## config.mk

```make
export PLATFORM = ihp-sg13g2
export DESIGN_NAME = cache_pmem_arbiter_flat
export DESIGN_NICKNAME = d
export VERILOG_FILES = /design/src/rtl/cache_pmem_arbiter_if.sv /design/src/rtl/cache_pmem_arbiter.sv /design/src/flat_wrapper.sv
export SDC_FILE = /design/constraint.sdc
export NUM_CORES = 1
export LEC_CHECK = 0
export ABC_AREA = 1
export ABC_CLOCK_PERIOD_IN_PS = 5380
export BUFFER_PORTS_ARGS = -buffer_cell sg13g2_buf_2
export CORE_AREA = 18 18 571 574
export CTS_BUF_LIST = sg13g2_buf_4 sg13g2_buf_8
export CTS_CLUSTER_SIZE = 7
export DETAILED_ROUTE_END_ITERATION = 10
export DIE_AREA = 0 0 589 592
export SLEW_MARGIN = 40
export SYNTH_ARGS = -nofsm -noshare
export SYNTH_HDL_FRONTEND = slang
export SYNTH_SLANG_ARGS = --single-unit
```

## constraint.sdc

```tcl
create_clock -name clk -period 5.38 [get_ports clk]
set_input_delay 0.538 -clock clk [delete_from_list [all_inputs] [get_ports clk]]
set_output_delay 0.538 -clock clk [all_outputs]
set_load 0.01 [all_outputs]
```

## src/rtl/cache_pmem_arbiter_if.sv

```systemverilog
// rtl/cache_pmem_arbiter_if.sv - line-granular pmem request/response bus
interface cache_pmem_arbiter_if #(
    parameter int ADDR_W = 32,
    parameter int LINE_W = 256
);
    logic              read;
    logic              write;
    logic [ADDR_W-1:0] address;
    logic [LINE_W-1:0] wdata;
    logic [LINE_W-1:0] rdata;
    logic              resp;

    // master issues the request (cache side of a link), slave answers it
    modport master (
        output read, write, address, wdata,
        input  rdata, resp
    );

    modport slave (
        input  read, write, address, wdata,
        output rdata, resp
    );
endinterface

```

## src/rtl/cache_pmem_arbiter.sv

```systemverilog
// rtl/cache_pmem_arbiter.sv - round-robin merge of icache/dcache pmem traffic onto one memory port
module cache_pmem_arbiter #(
    parameter int ADDR_W = 32,
    parameter int LINE_W = 256,
    parameter int CNT_W  = 32
) (
    input  logic                 clk,
    input  logic                 rst_n,
    cache_pmem_arbiter_if.slave  i_pmem,
    cache_pmem_arbiter_if.slave  d_pmem,
    cache_pmem_arbiter_if.master pmem,
    output logic [CNT_W-1:0]     i_txn_count,
    output logic [CNT_W-1:0]     d_txn_count
);

    typedef enum logic [1:0] {
        IDLE   = 2'd0,
        BUSY_I = 2'd1,
        BUSY_D = 2'd2
    } state_t;

    state_t            r_state;
    state_t            w_next_state;
    logic              r_last_d;      // 1 when the dcache held the most recent grant
    logic              r_op_write;
    logic [ADDR_W-1:0] r_addr;
    logic [LINE_W-1:0] r_wdata;
    logic [CNT_W-1:0]  r_i_cnt;
    logic [CNT_W-1:0]  r_d_cnt;

    logic              w_req_i;
    logic              w_req_d;
    logic              w_grant_i;
    logic              w_grant_d;
    logic              w_done_i;
    logic              w_done_d;
    logic              w_pmem_read;
    logic              w_pmem_write;
    logic              w_i_resp;
    logic              w_d_resp;
    logic [LINE_W-1:0] w_i_rdata;
    logic [LINE_W-1:0] w_d_rdata;

    // state register; reset aborts any transaction in flight
    always_ff @(posedge clk or negedge rst_n) begin
        if (!rst_n) begin
            r_state <= IDLE;
        end else begin
            r_state <= w_next_state;
        end
    end

    // arbitration, next state and all bus outputs
    always_comb begin
        w_next_state = r_state;
        w_req_i      = i_pmem.read | i_pmem.write;
        w_req_d      = d_pmem.read | d_pmem.write;
        w_grant_i    = 1'b0;
        w_grant_d    = 1'b0;
        w_done_i     = 1'b0;
        w_done_d     = 1'b0;
        w_pmem_read  = 1'b0;
        w_pmem_write = 1'b0;
        w_i_resp     = 1'b0;
        w_d_resp     = 1'b0;
        w_i_rdata    = '0;
        w_d_rdata    = '0;
        case (r_state)
            IDLE: begin
                // on a tie the client that did not win last time goes first
                if (w_req_d && (!w_req_i || !r_last_d)) begin
                    w_grant_d    = 1'b1;
                    w_next_state = BUSY_D;
                end else if (w_req_i) begin
                    w_grant_i    = 1'b1;
                    w_next_state = BUSY_I;
                end
            end
            BUSY_I: begin
                w_pmem_read  = ~r_op_write;
                w_pmem_write = r_op_write;
                w_i_rdata    = pmem.rdata;
                w_i_resp     = pmem.resp;
                if (pmem.resp) begin
                    w_done_i     = 1'b1;
                    w_next_state = IDLE;
                end
            end
            BUSY_D: begin
                w_pmem_read  = ~r_op_write;
                w_pmem_write = r_op_write;
                w_d_rdata    = pmem.rdata;
                w_d_resp     = pmem.resp;
                if (pmem.resp) begin
                    w_done_d     = 1'b1;
                    w_next_state = IDLE;
                end
            end
            default: begin
                w_next_state = IDLE;
            end
        endcase
    end

    // capture the granted request so memory sees it stable whatever the client does next
    always_ff @(posedge clk or negedge rst_n) begin
        if (!rst_n) begin
            r_last_d   <= 1'b0;
            r_op_write <= 1'b0;
            r_addr     <= '0;
            r_wdata    <= '0;
        end else if (w_grant_d) begin
            r_last_d   <= 1'b1;
            r_op_write <= d_pmem.write;
            r_addr     <= d_pmem.address;
            r_wdata    <= d_pmem.wdata;
        end else if (w_grant_i) begin
            r_last_d   <= 1'b0;
            r_op_write <= i_pmem.write;
            r_addr     <= i_pmem.address;
            r_wdata    <= i_pmem.wdata;
        end
    end

    // saturating per-client completion counters
    always_ff @(posedge clk or negedge rst_n) begin
        if (!rst_n) begin
            r_i_cnt <= '0;
            r_d_cnt <= '0;
        end else begin
            if (w_done_i && (r_i_cnt != '1)) begin
                r_i_cnt <= r_i_cnt + CNT_W'(1);
            end
            if (w_done_d && (r_d_cnt != '1)) begin
                r_d_cnt <= r_d_cnt + CNT_W'(1);
            end
        end
    end

    assign pmem.read    = w_pmem_read;
    assign pmem.write   = w_pmem_write;
    assign pmem.address = r_addr;
    assign pmem.wdata   = r_wdata;

    assign i_pmem.rdata = w_i_rdata;
    assign i_pmem.resp  = w_i_resp;
    assign d_pmem.rdata = w_d_rdata;
    assign d_pmem.resp  = w_d_resp;

    assign i_txn_count  = r_i_cnt;
    assign d_txn_count  = r_d_cnt;

endmodule
```

## src/flat_wrapper.sv

```systemverilog
// flat-port wrapper written by rule: the top's interface ports become plain ports
module cache_pmem_arbiter_flat 
#(
    parameter int ADDR_W = 32,
    parameter int LINE_W = 256,
    parameter int CNT_W  = 32
)
  (clk, rst_n, i_txn_count, d_txn_count, i_pmem_read, i_pmem_write, i_pmem_address, i_pmem_wdata, i_pmem_rdata, i_pmem_resp, d_pmem_read, d_pmem_write, d_pmem_address, d_pmem_wdata, d_pmem_rdata, d_pmem_resp, pmem_read, pmem_write, pmem_address, pmem_wdata, pmem_rdata, pmem_resp);
  cache_pmem_arbiter_if #(.ADDR_W(ADDR_W), .LINE_W(LINE_W)) i_pmem_i ();
  cache_pmem_arbiter_if #(.ADDR_W(ADDR_W), .LINE_W(LINE_W)) d_pmem_i ();
  cache_pmem_arbiter_if #(.ADDR_W(ADDR_W), .LINE_W(LINE_W)) pmem_i ();
  input  logic clk;
  input  logic rst_n;
  output logic [CNT_W-1:0] i_txn_count;
  output logic [CNT_W-1:0] d_txn_count;
  input wire logic [$bits(i_pmem_i.read)-1:0] i_pmem_read;
  input wire logic [$bits(i_pmem_i.write)-1:0] i_pmem_write;
  input wire logic [$bits(i_pmem_i.address)-1:0] i_pmem_address;
  input wire logic [$bits(i_pmem_i.wdata)-1:0] i_pmem_wdata;
  output wire logic [$bits(i_pmem_i.rdata)-1:0] i_pmem_rdata;
  output wire logic [$bits(i_pmem_i.resp)-1:0] i_pmem_resp;
  input wire logic [$bits(d_pmem_i.read)-1:0] d_pmem_read;
  input wire logic [$bits(d_pmem_i.write)-1:0] d_pmem_write;
  input wire logic [$bits(d_pmem_i.address)-1:0] d_pmem_address;
  input wire logic [$bits(d_pmem_i.wdata)-1:0] d_pmem_wdata;
  output wire logic [$bits(d_pmem_i.rdata)-1:0] d_pmem_rdata;
  output wire logic [$bits(d_pmem_i.resp)-1:0] d_pmem_resp;
  output wire logic [$bits(pmem_i.read)-1:0] pmem_read;
  output wire logic [$bits(pmem_i.write)-1:0] pmem_write;
  output wire logic [$bits(pmem_i.address)-1:0] pmem_address;
  output wire logic [$bits(pmem_i.wdata)-1:0] pmem_wdata;
  input wire logic [$bits(pmem_i.rdata)-1:0] pmem_rdata;
  input wire logic [$bits(pmem_i.resp)-1:0] pmem_resp;
  assign i_pmem_i.read = i_pmem_read;
  assign i_pmem_i.write = i_pmem_write;
  assign i_pmem_i.address = i_pmem_address;
  assign i_pmem_i.wdata = i_pmem_wdata;
  assign i_pmem_rdata = i_pmem_i.rdata;
  assign i_pmem_resp = i_pmem_i.resp;
  assign d_pmem_i.read = d_pmem_read;
  assign d_pmem_i.write = d_pmem_write;
  assign d_pmem_i.address = d_pmem_address;
  assign d_pmem_i.wdata = d_pmem_wdata;
  assign d_pmem_rdata = d_pmem_i.rdata;
  assign d_pmem_resp = d_pmem_i.resp;
  assign pmem_read = pmem_i.read;
  assign pmem_write = pmem_i.write;
  assign pmem_address = pmem_i.address;
  assign pmem_wdata = pmem_i.wdata;
  assign pmem_i.rdata = pmem_rdata;
  assign pmem_i.resp = pmem_resp;
  cache_pmem_arbiter #(.ADDR_W(ADDR_W), .LINE_W(LINE_W), .CNT_W(CNT_W)) u_core (.clk(clk), .rst_n(rst_n), .i_pmem(i_pmem_i), .d_pmem(d_pmem_i), .pmem(pmem_i), .i_txn_count(i_txn_count), .d_txn_count(d_txn_count));
endmodule
```

==> results.cfg, run 1 <==
[global_route]
grt_max_degree = 9
antenna_found_initial = 86
grt_pass1_wl_um = 393000
grt_overflow = 0
grt_pass1_vias = 28485
globalRouteTotalUtil_pct = 11.6

[clock_network]
postCtsHoldBufs = 0
clkLatencyLatePin_ps = 390
post-cts-setup-buffer-count = 0
clk_transition_reported_paths_ps = 30
cts_sinks = 356
cts_made_buffers = 61
cts_buffer_depth = 3
cts_tree = built
cts-root-buf = buf_8
h-tree-depth = 3
post_cts_resized = 0

[floorplan]
num_io_pins = 1707
nWellTaps = 0
die_w_um = 589
die_h_um = 592
start_util_pct = 12.2
rows = 146
die_area_mm2 = 0.349
coreArea_mm2 = 0.305

[worst_setup_path]
required_ps = 5620
crit_path_start = u_core.d_txn_count[0]
worst_ep_arrival_time_ps = 3840
crit_slowest_cell = nand4_1
timing.critical_path.cells = nand2_2, nor2_2, nand2_2, nor2b_2, nand2_2, nor2_2, nand2_2, nor3_2, nand3_1, nor2b_2, nand2_2, nor2b_2, nand4_1, nor3_2, nand4_1, nor3_2, nand2_2, nand2_2, buf_1, buf_1, buf_1, buf_1, nand2_2, o21ai_1
r2r_start = u_core.d_txn_count[0]
max_stage_delay_ps = 280
critPathLaunchType = flip-flop
cp_max_fo = 8
crit_path_end = u_core.d_txn_count[8]
reg2reg_depth = 24
critPathKind = flip-flop to flip-flop
crit_top_cell = nand2_2
worst_setup_path_end_kind = flip-flop
r2r_slack_ps = 1780
regToRegEndpoint = u_core.d_txn_count[8]
path_delay_family = simple AND/OR/NAND/NOR gates
cp_num_cells = 24
path_buf_inv = 4

[logic_synthesis]
synth_area_leaders = dfrbpq_1, nor2_1, o21ai_1
ys_warn_count = 1
yosysUniqueCellTypes = 28
synth-compound-area-share_pct = 15.1
syn_area_mm2 = 0.0372
synth_fp_nets = 3706
avgSynthCellArea_um2 = 13.0
synthXorXnorAreaFrac_pct = 1.75
muxShareOfSynthArea_pct = 0
yosysTopAreaCell = dfrbpq_1
synth_comb_area_leader = simple AND/OR/NAND/NOR gates
yosys.area_share.simple_pct = 26.8
yosysTopAreaCellShare_pct = 46.8
synth_seq_cells = 356
syn_inst = 2867
ys_seq_area_share_pct = 46.8

[layout]
fin_nets = 5604
drive_gt1_share_pct = 38.3
final_cell_mix = buf_2, nor2_1, o21ai_1
syn2layout_area_growth_pct = 47.6
n_fill_cell = 22376
final_common_cell = buf_2

[placement]
port_buffers = 1706
place_congestion = 0.765
dp_hpwl_um = 306000

[route]
routed_wl_um = 328000
vias = 28824
drtIter0Drc = 2314
drc_errors = 0
ant_nets = 0
drt-pass1-iter-count = 5
drt-wirelength-per-cell_um = 68.6
viasPerCell = 6.03

[timing]
drv_fanout = 0
slew_violations = 0
fin_crit_ps = 3600
worst_slew_pin_slew_ps = 849
fin_setup_tns_ps = 0
finalCritPeriodShare_pct = 67.0
fin_hold_ws_ps = 290
setup_violations = 0
max_freq_mhz = 277
skew_ps = 40.2
rsz0062_at_grt = false
hold_violations = 0
slew-limit-headroom_pct = 66.1

[run]
maxCapViolCount = 0

[pwr]
peakVddDrop_mv = 7.13
power_density_mw_per_mm2 = 257
power.leakage_uw = 15.8

[worst_hold_path]
min_path_type = flip-flop to flip-flop
min_from = u_core.pmem.wdata[199]

[outcome]
outcome = finished, final reports clean
metrics by stage:
step	util [%]	setup WS, ps	total power, uW	area [um2]	cells
floorplan	-	3040	7990	37200	2867
global placement	17.5	2090	12400	53400	4702
detailed placement	17.5	1960	12500	53400	4702
CTS	18.0	1920	14200	54900	4773
global route	18.0	1510	14900	55000	4777
finish	18.0	1780	14100	55000	4780
area by class of cell:
cell class	count	area [um2]	share of cell area (%)
clock inverters	6	36.3	0.0660
multi-input cells	1984	16200	29.5
clock buffers	65	1530	2.79
inverters	305	1660	3.02
flip-flops and latches	356	17400	31.7
repair buffers	2057	18000	32.8
diodes	7	38.1	0.0693
Yosys cell counts:
| cell type | count |
|---|---|
| nor2_1 | 827 |
| o21ai_1 | 606 |
| nand2_1 | 378 |
| dfrbpq_1 | 356 |
| inv_1 | 304 |
| buf_1 | 204 |
| nand3_1 | 43 |
| xnor2_1 | 34 |
| nand2_2 | 31 |
| xor2_1 | 11 |
| nor3_2 | 10 |
| a21oi_1 | 9 |
| nand4_1 | 9 |
| buf_2 | 7 |
| buf_16 | 6 |
| nor2b_1 | 5 |
| nor3_1 | 5 |
| nand2b_1 | 4 |
| nor2b_2 | 4 |
| buf_4 | 3 |
| and2_1 | 2 |
| buf_8 | 2 |
| nor2_2 | 2 |
| a21o_1 | 1 |
| a221oi_1 | 1 |
| inv_2 | 1 |
| nor4_1 | 1 |
| or4_1 | 1 |
worst register-to-register path, stage delays in order (launching register included):
cell and delay (ps):
dfrbpq_1 250, nand2_2 90, nor2_2 90, nand2_2 70, nor2b_2 90, nand2_2 80, nor2_2 90, nand2_2 90
nor3_2 120, nand3_1 160, nor2b_2 100, nand2_2 70, nor2b_2 80, nand4_1 220, nor3_2 220, nand4_1 280
nor3_2 200, nand2_2 120, nand2_2 90, buf_1 170, buf_1 220, buf_1 230, buf_1 240, nand2_2 70
o21ai_1 50
how the worst min path moves through the flow:
stage	end	slack, ps	depth (start not counted)
after CTS	u_core.r_state[1]	220	2
after detailed placement	u_core.pmem.wdata[100]	280	2
after floorplan	u_core.r_last_d	270	2
after global routing	u_core.pmem.wdata[59]	210	3
final	u_core.pmem.wdata[199]	290	2
after global placement	u_core.pmem.wdata[7]	280	2
routing by layer:
layer | share of wire, % | wire length, um | track usage, %
Metal2 | 45 | 147000 | 24.2
Metal3 | 49 | 160000 | 20.5
Metal4 | 5.6 | 18300 | 1.80
Metal5 | 0.95 | 3120 | 0.138
report_power, final:
| part | switching, uW | total [uW] | internal (uW) |
|---|---|---|---|
| clock network | 787 | 1690 | 890 |
| logic | 4830 | 6840 | 2010 |
| registers | 471 | 5590 | 5120 |
registers in the layout (all words and copies together) (netlist names):
| name | cells |
|---|---|
| u_core.d_txn_count | 32 |
| u_core.i_txn_count | 32 |
| u_core.pmem.address | 32 |
| u_core.pmem.wdata | 256 |
| u_core.r_last_d | 1 |
| u_core.r_op_write | 1 |
| u_core.r_state | 2 |
cells by family (layout without fill, tap and decap cells):
group | count (synthesis) | after routing
AOI/OAI and AO/OA | 617 | 617
DFF | 356 | 356
other | 0 | 7
xor gates and xnor gates | 45 | 45
and+or+nand+nor | 1322 | 1322
buffers and inverters | 527 | 2433
Power figures use the tool's default switching activity.
==> run 2, diff against run 1 <==
--- a/config.mk
+++ b/config.mk
@@ -6,13 +6,13 @@
 export NUM_CORES = 1
 export LEC_CHECK = 0
 export ABC_AREA = 1
-export ABC_CLOCK_PERIOD_IN_PS = 5380
+export ABC_CLOCK_PERIOD_IN_PS = 3600
 export BUFFER_PORTS_ARGS = -buffer_cell sg13g2_buf_2
-export CORE_AREA = 18 18 571 574
+export CORE_AREA = 18 18 561 564
 export CTS_BUF_LIST = sg13g2_buf_4 sg13g2_buf_8
 export CTS_CLUSTER_SIZE = 7
 export DETAILED_ROUTE_END_ITERATION = 10
-export DIE_AREA = 0 0 589 592
+export DIE_AREA = 0 0 579 582
 export SLEW_MARGIN = 40
 export SYNTH_ARGS = -nofsm -noshare
 export SYNTH_HDL_FRONTEND = slang
==> constraint.sdc (replaced) <==
create_clock -name clk -period 3.6 [get_ports clk]
set_input_delay 0.36 -clock clk [delete_from_list [all_inputs] [get_ports clk]]
set_output_delay 0.36 -clock clk [all_outputs]
set_load 0.01 [all_outputs]
==> run 2 against run 1 <==
Compared with the run above:
- the run now ends with max-fanout violations unresolved
- hold slack got worse by 140 ps
- clock power increased by 52%
- first-iteration DRC count grew 22%
- non-clock buffer count is 11 higher
- critical path type unchanged
- highest routed layer unchanged
==> results.cfg, run 2 (synthesis results as in run 1) <==
[worst_setup_path]
path_buf_inv = 2
cp_max_fo = 8
r2r_start = u_core.d_txn_count[0]
critPathKind = flip-flop to flip-flop
critPathLaunchType = flip-flop
required_ps = 3830
crit_path_start = u_core.d_txn_count[0]
worst_setup_path_end_kind = flip-flop
timing.critical_path.cells = nand2_2, nor2_2, nand2_2, nor2b_2, nand2_2, nor2_2, nand2_2, nor3_2, nand3_1, nor2b_2, nand2_2, nor2b_2, nand4_1, nor3_2, nand4_1, nor3_2, nand2_2, nand2_2, buf_1, buf_1, nand2_2, o21ai_1
reg2reg_depth = 22
crit_top_cell = nand2_2
r2r_slack_ps = 460
max_stage_delay_ps = 250
crit_path_end = u_core.d_txn_count[9]
path_delay_family = simple AND/OR/NAND/NOR gates
regToRegEndpoint = u_core.d_txn_count[9]
cp_num_cells = 22
worst_ep_arrival_time_ps = 3370
crit_slowest_cell = nand4_1

[layout]
multiInputGateArea_mm2 = 0.0162
fin_cells = 4793
n_fill_cell = 21621
final_cell_mix = buf_2, nor2_1, o21ai_1
final_common_cell = buf_2
fin_nets = 5617
largest_register_ffs = 256
seq_area_mm2 = 0.0174
syn2layout_area_growth_pct = 48.1
drive_gt1_share_pct = 38.4

[clock_network]
cts_sinks = 356
post_cts_resized = 0
clk_transition_reported_paths_ps = 40
cts_tree = built
post-cts-setup-buffer-count = 0
clkLatencyLatePin_ps = 390
h-tree-depth = 3
postCtsHoldBufs = 0
cts-root-buf = buf_8
cts_made_buffers = 63
cts_buffer_depth = 3

[global_route]
globalRouteTotalUtil_pct = 11.3
grt_overflow = 0
grt_pass1_wl_um = 373000
grt_max_degree = 9
antenna_found_initial = 78
grt_pass1_vias = 28469

[pwr]
p_clk_share_pct = 12.3
power_uw = 20900
switching_share_pct = 42.1
pwr-share-comb_pct = 47.7
p_switching_uw = 8800
internal_power_uw = 12100
peakVddDrop_mv = 7.08
seqPwrFrac_pct = 40.0
power_density_mw_per_mm2 = 379
power.leakage_uw = 15.2

[timing]
fin_hold_ws_ps = 147
rsz0062_at_grt = false
setup_violations = 0
skew_ps = 36.9
slew_violations = 0
fin_setup_tns_ps = 0
max_freq_mhz = 319
worst_slew_pin_slew_ps = 535
drv_fanout = 1
fin_crit_ps = 3140
hold_violations = 0
finalCritPeriodShare_pct = 87.1
slew-limit-headroom_pct = 78.7

[route]
drt-pass1-iter-count = 5
drt-wirelength-per-cell_um = 64.6
drtIter0Drc = 2834
drc_errors = 0
vias = 28941
routed_wl_um = 310000
viasPerCell = 6.04
ant_nets = 0

[floorplan]
die_h_um = 582
die_w_um = 579
start_util_pct = 12.6
rows = 144
num_io_pins = 1707
coreArea_mm2 = 0.295
die_area_mm2 = 0.337
nWellTaps = 0

[run]
maxCapViolCount = 0

[placement]
place_inst = 4713
place_congestion = 0.781
dp_hpwl_um = 288000
port_buffers = 1706

[worst_hold_path]
min_path_type = input pin to flip-flop

[outcome]
outcome = complete, but fails checks
violations = max-fanout violations
run 2: cell types whose count changed in the layout (fill, tap and decap cells not counted):
cell       delta
buf_1         +6
inv_4         +2
antennanp     -1
buf_4         +3
buf_8         +4
inv_2         +1
inv_1         -2
run 2: layer usage:
metal	global-route usage (%)	routed length (um)
Metal5	0.486	4580
Metal4	1.71	18900
Metal3	20.0	151000
Metal2	23.3	135000
run 2: cell type report:
type,count,share of cell area [%]
repair buffers,2068,32.9
flip-flops and latches,356,31.6
multi-input cells,1984,29.4
inverters,305,3.01
clock buffers,67,2.86
clock inverters,7,0.0986
diodes,6,0.0592
run 2: worst min path at each step:
stage,start,to,slack [ps],cells after the start
after detailed placement,u_core.pmem.wdata[111],u_core.pmem.wdata[111],280,2
after global routing,pmem_resp,u_core.r_state[1],30,2
after floorplan,u_core.r_last_d,u_core.r_last_d,270,2
after global placement,u_core.pmem.wdata[129],u_core.pmem.wdata[129],280,2
final,pmem_resp,u_core.r_state[1],150,2
after CTS,pmem_resp,u_core.r_state[1],30,2
run 2: power by group through the flow:
stage / registers [uW] / logic, uW / clock network (uW)
6_report: 8350 / 9970 / 2570
5_1_grt: 8460 / 10800 / 2730
3_3_place_gp: 8340 / 9960 / 0
3_5_place_dp: 8370 / 10100 / 0
2_1_floorplan: 8470 / 3470 / 0
4_1_cts: 8350 / 10100 / 2560
run 2: per-stage QoR:
step | cell area [um2] | util (%) | setup slack [ps]
after floorplan | 37200 | - | 1260
after global placement | 53500 | 18.1 | 768
after detailed placement | 53500 | 18.1 | 560
after CTS | 55100 | 18.7 | 557
after global routing | 55200 | 18.7 | 215
final | 55200 | 18.7 | 463
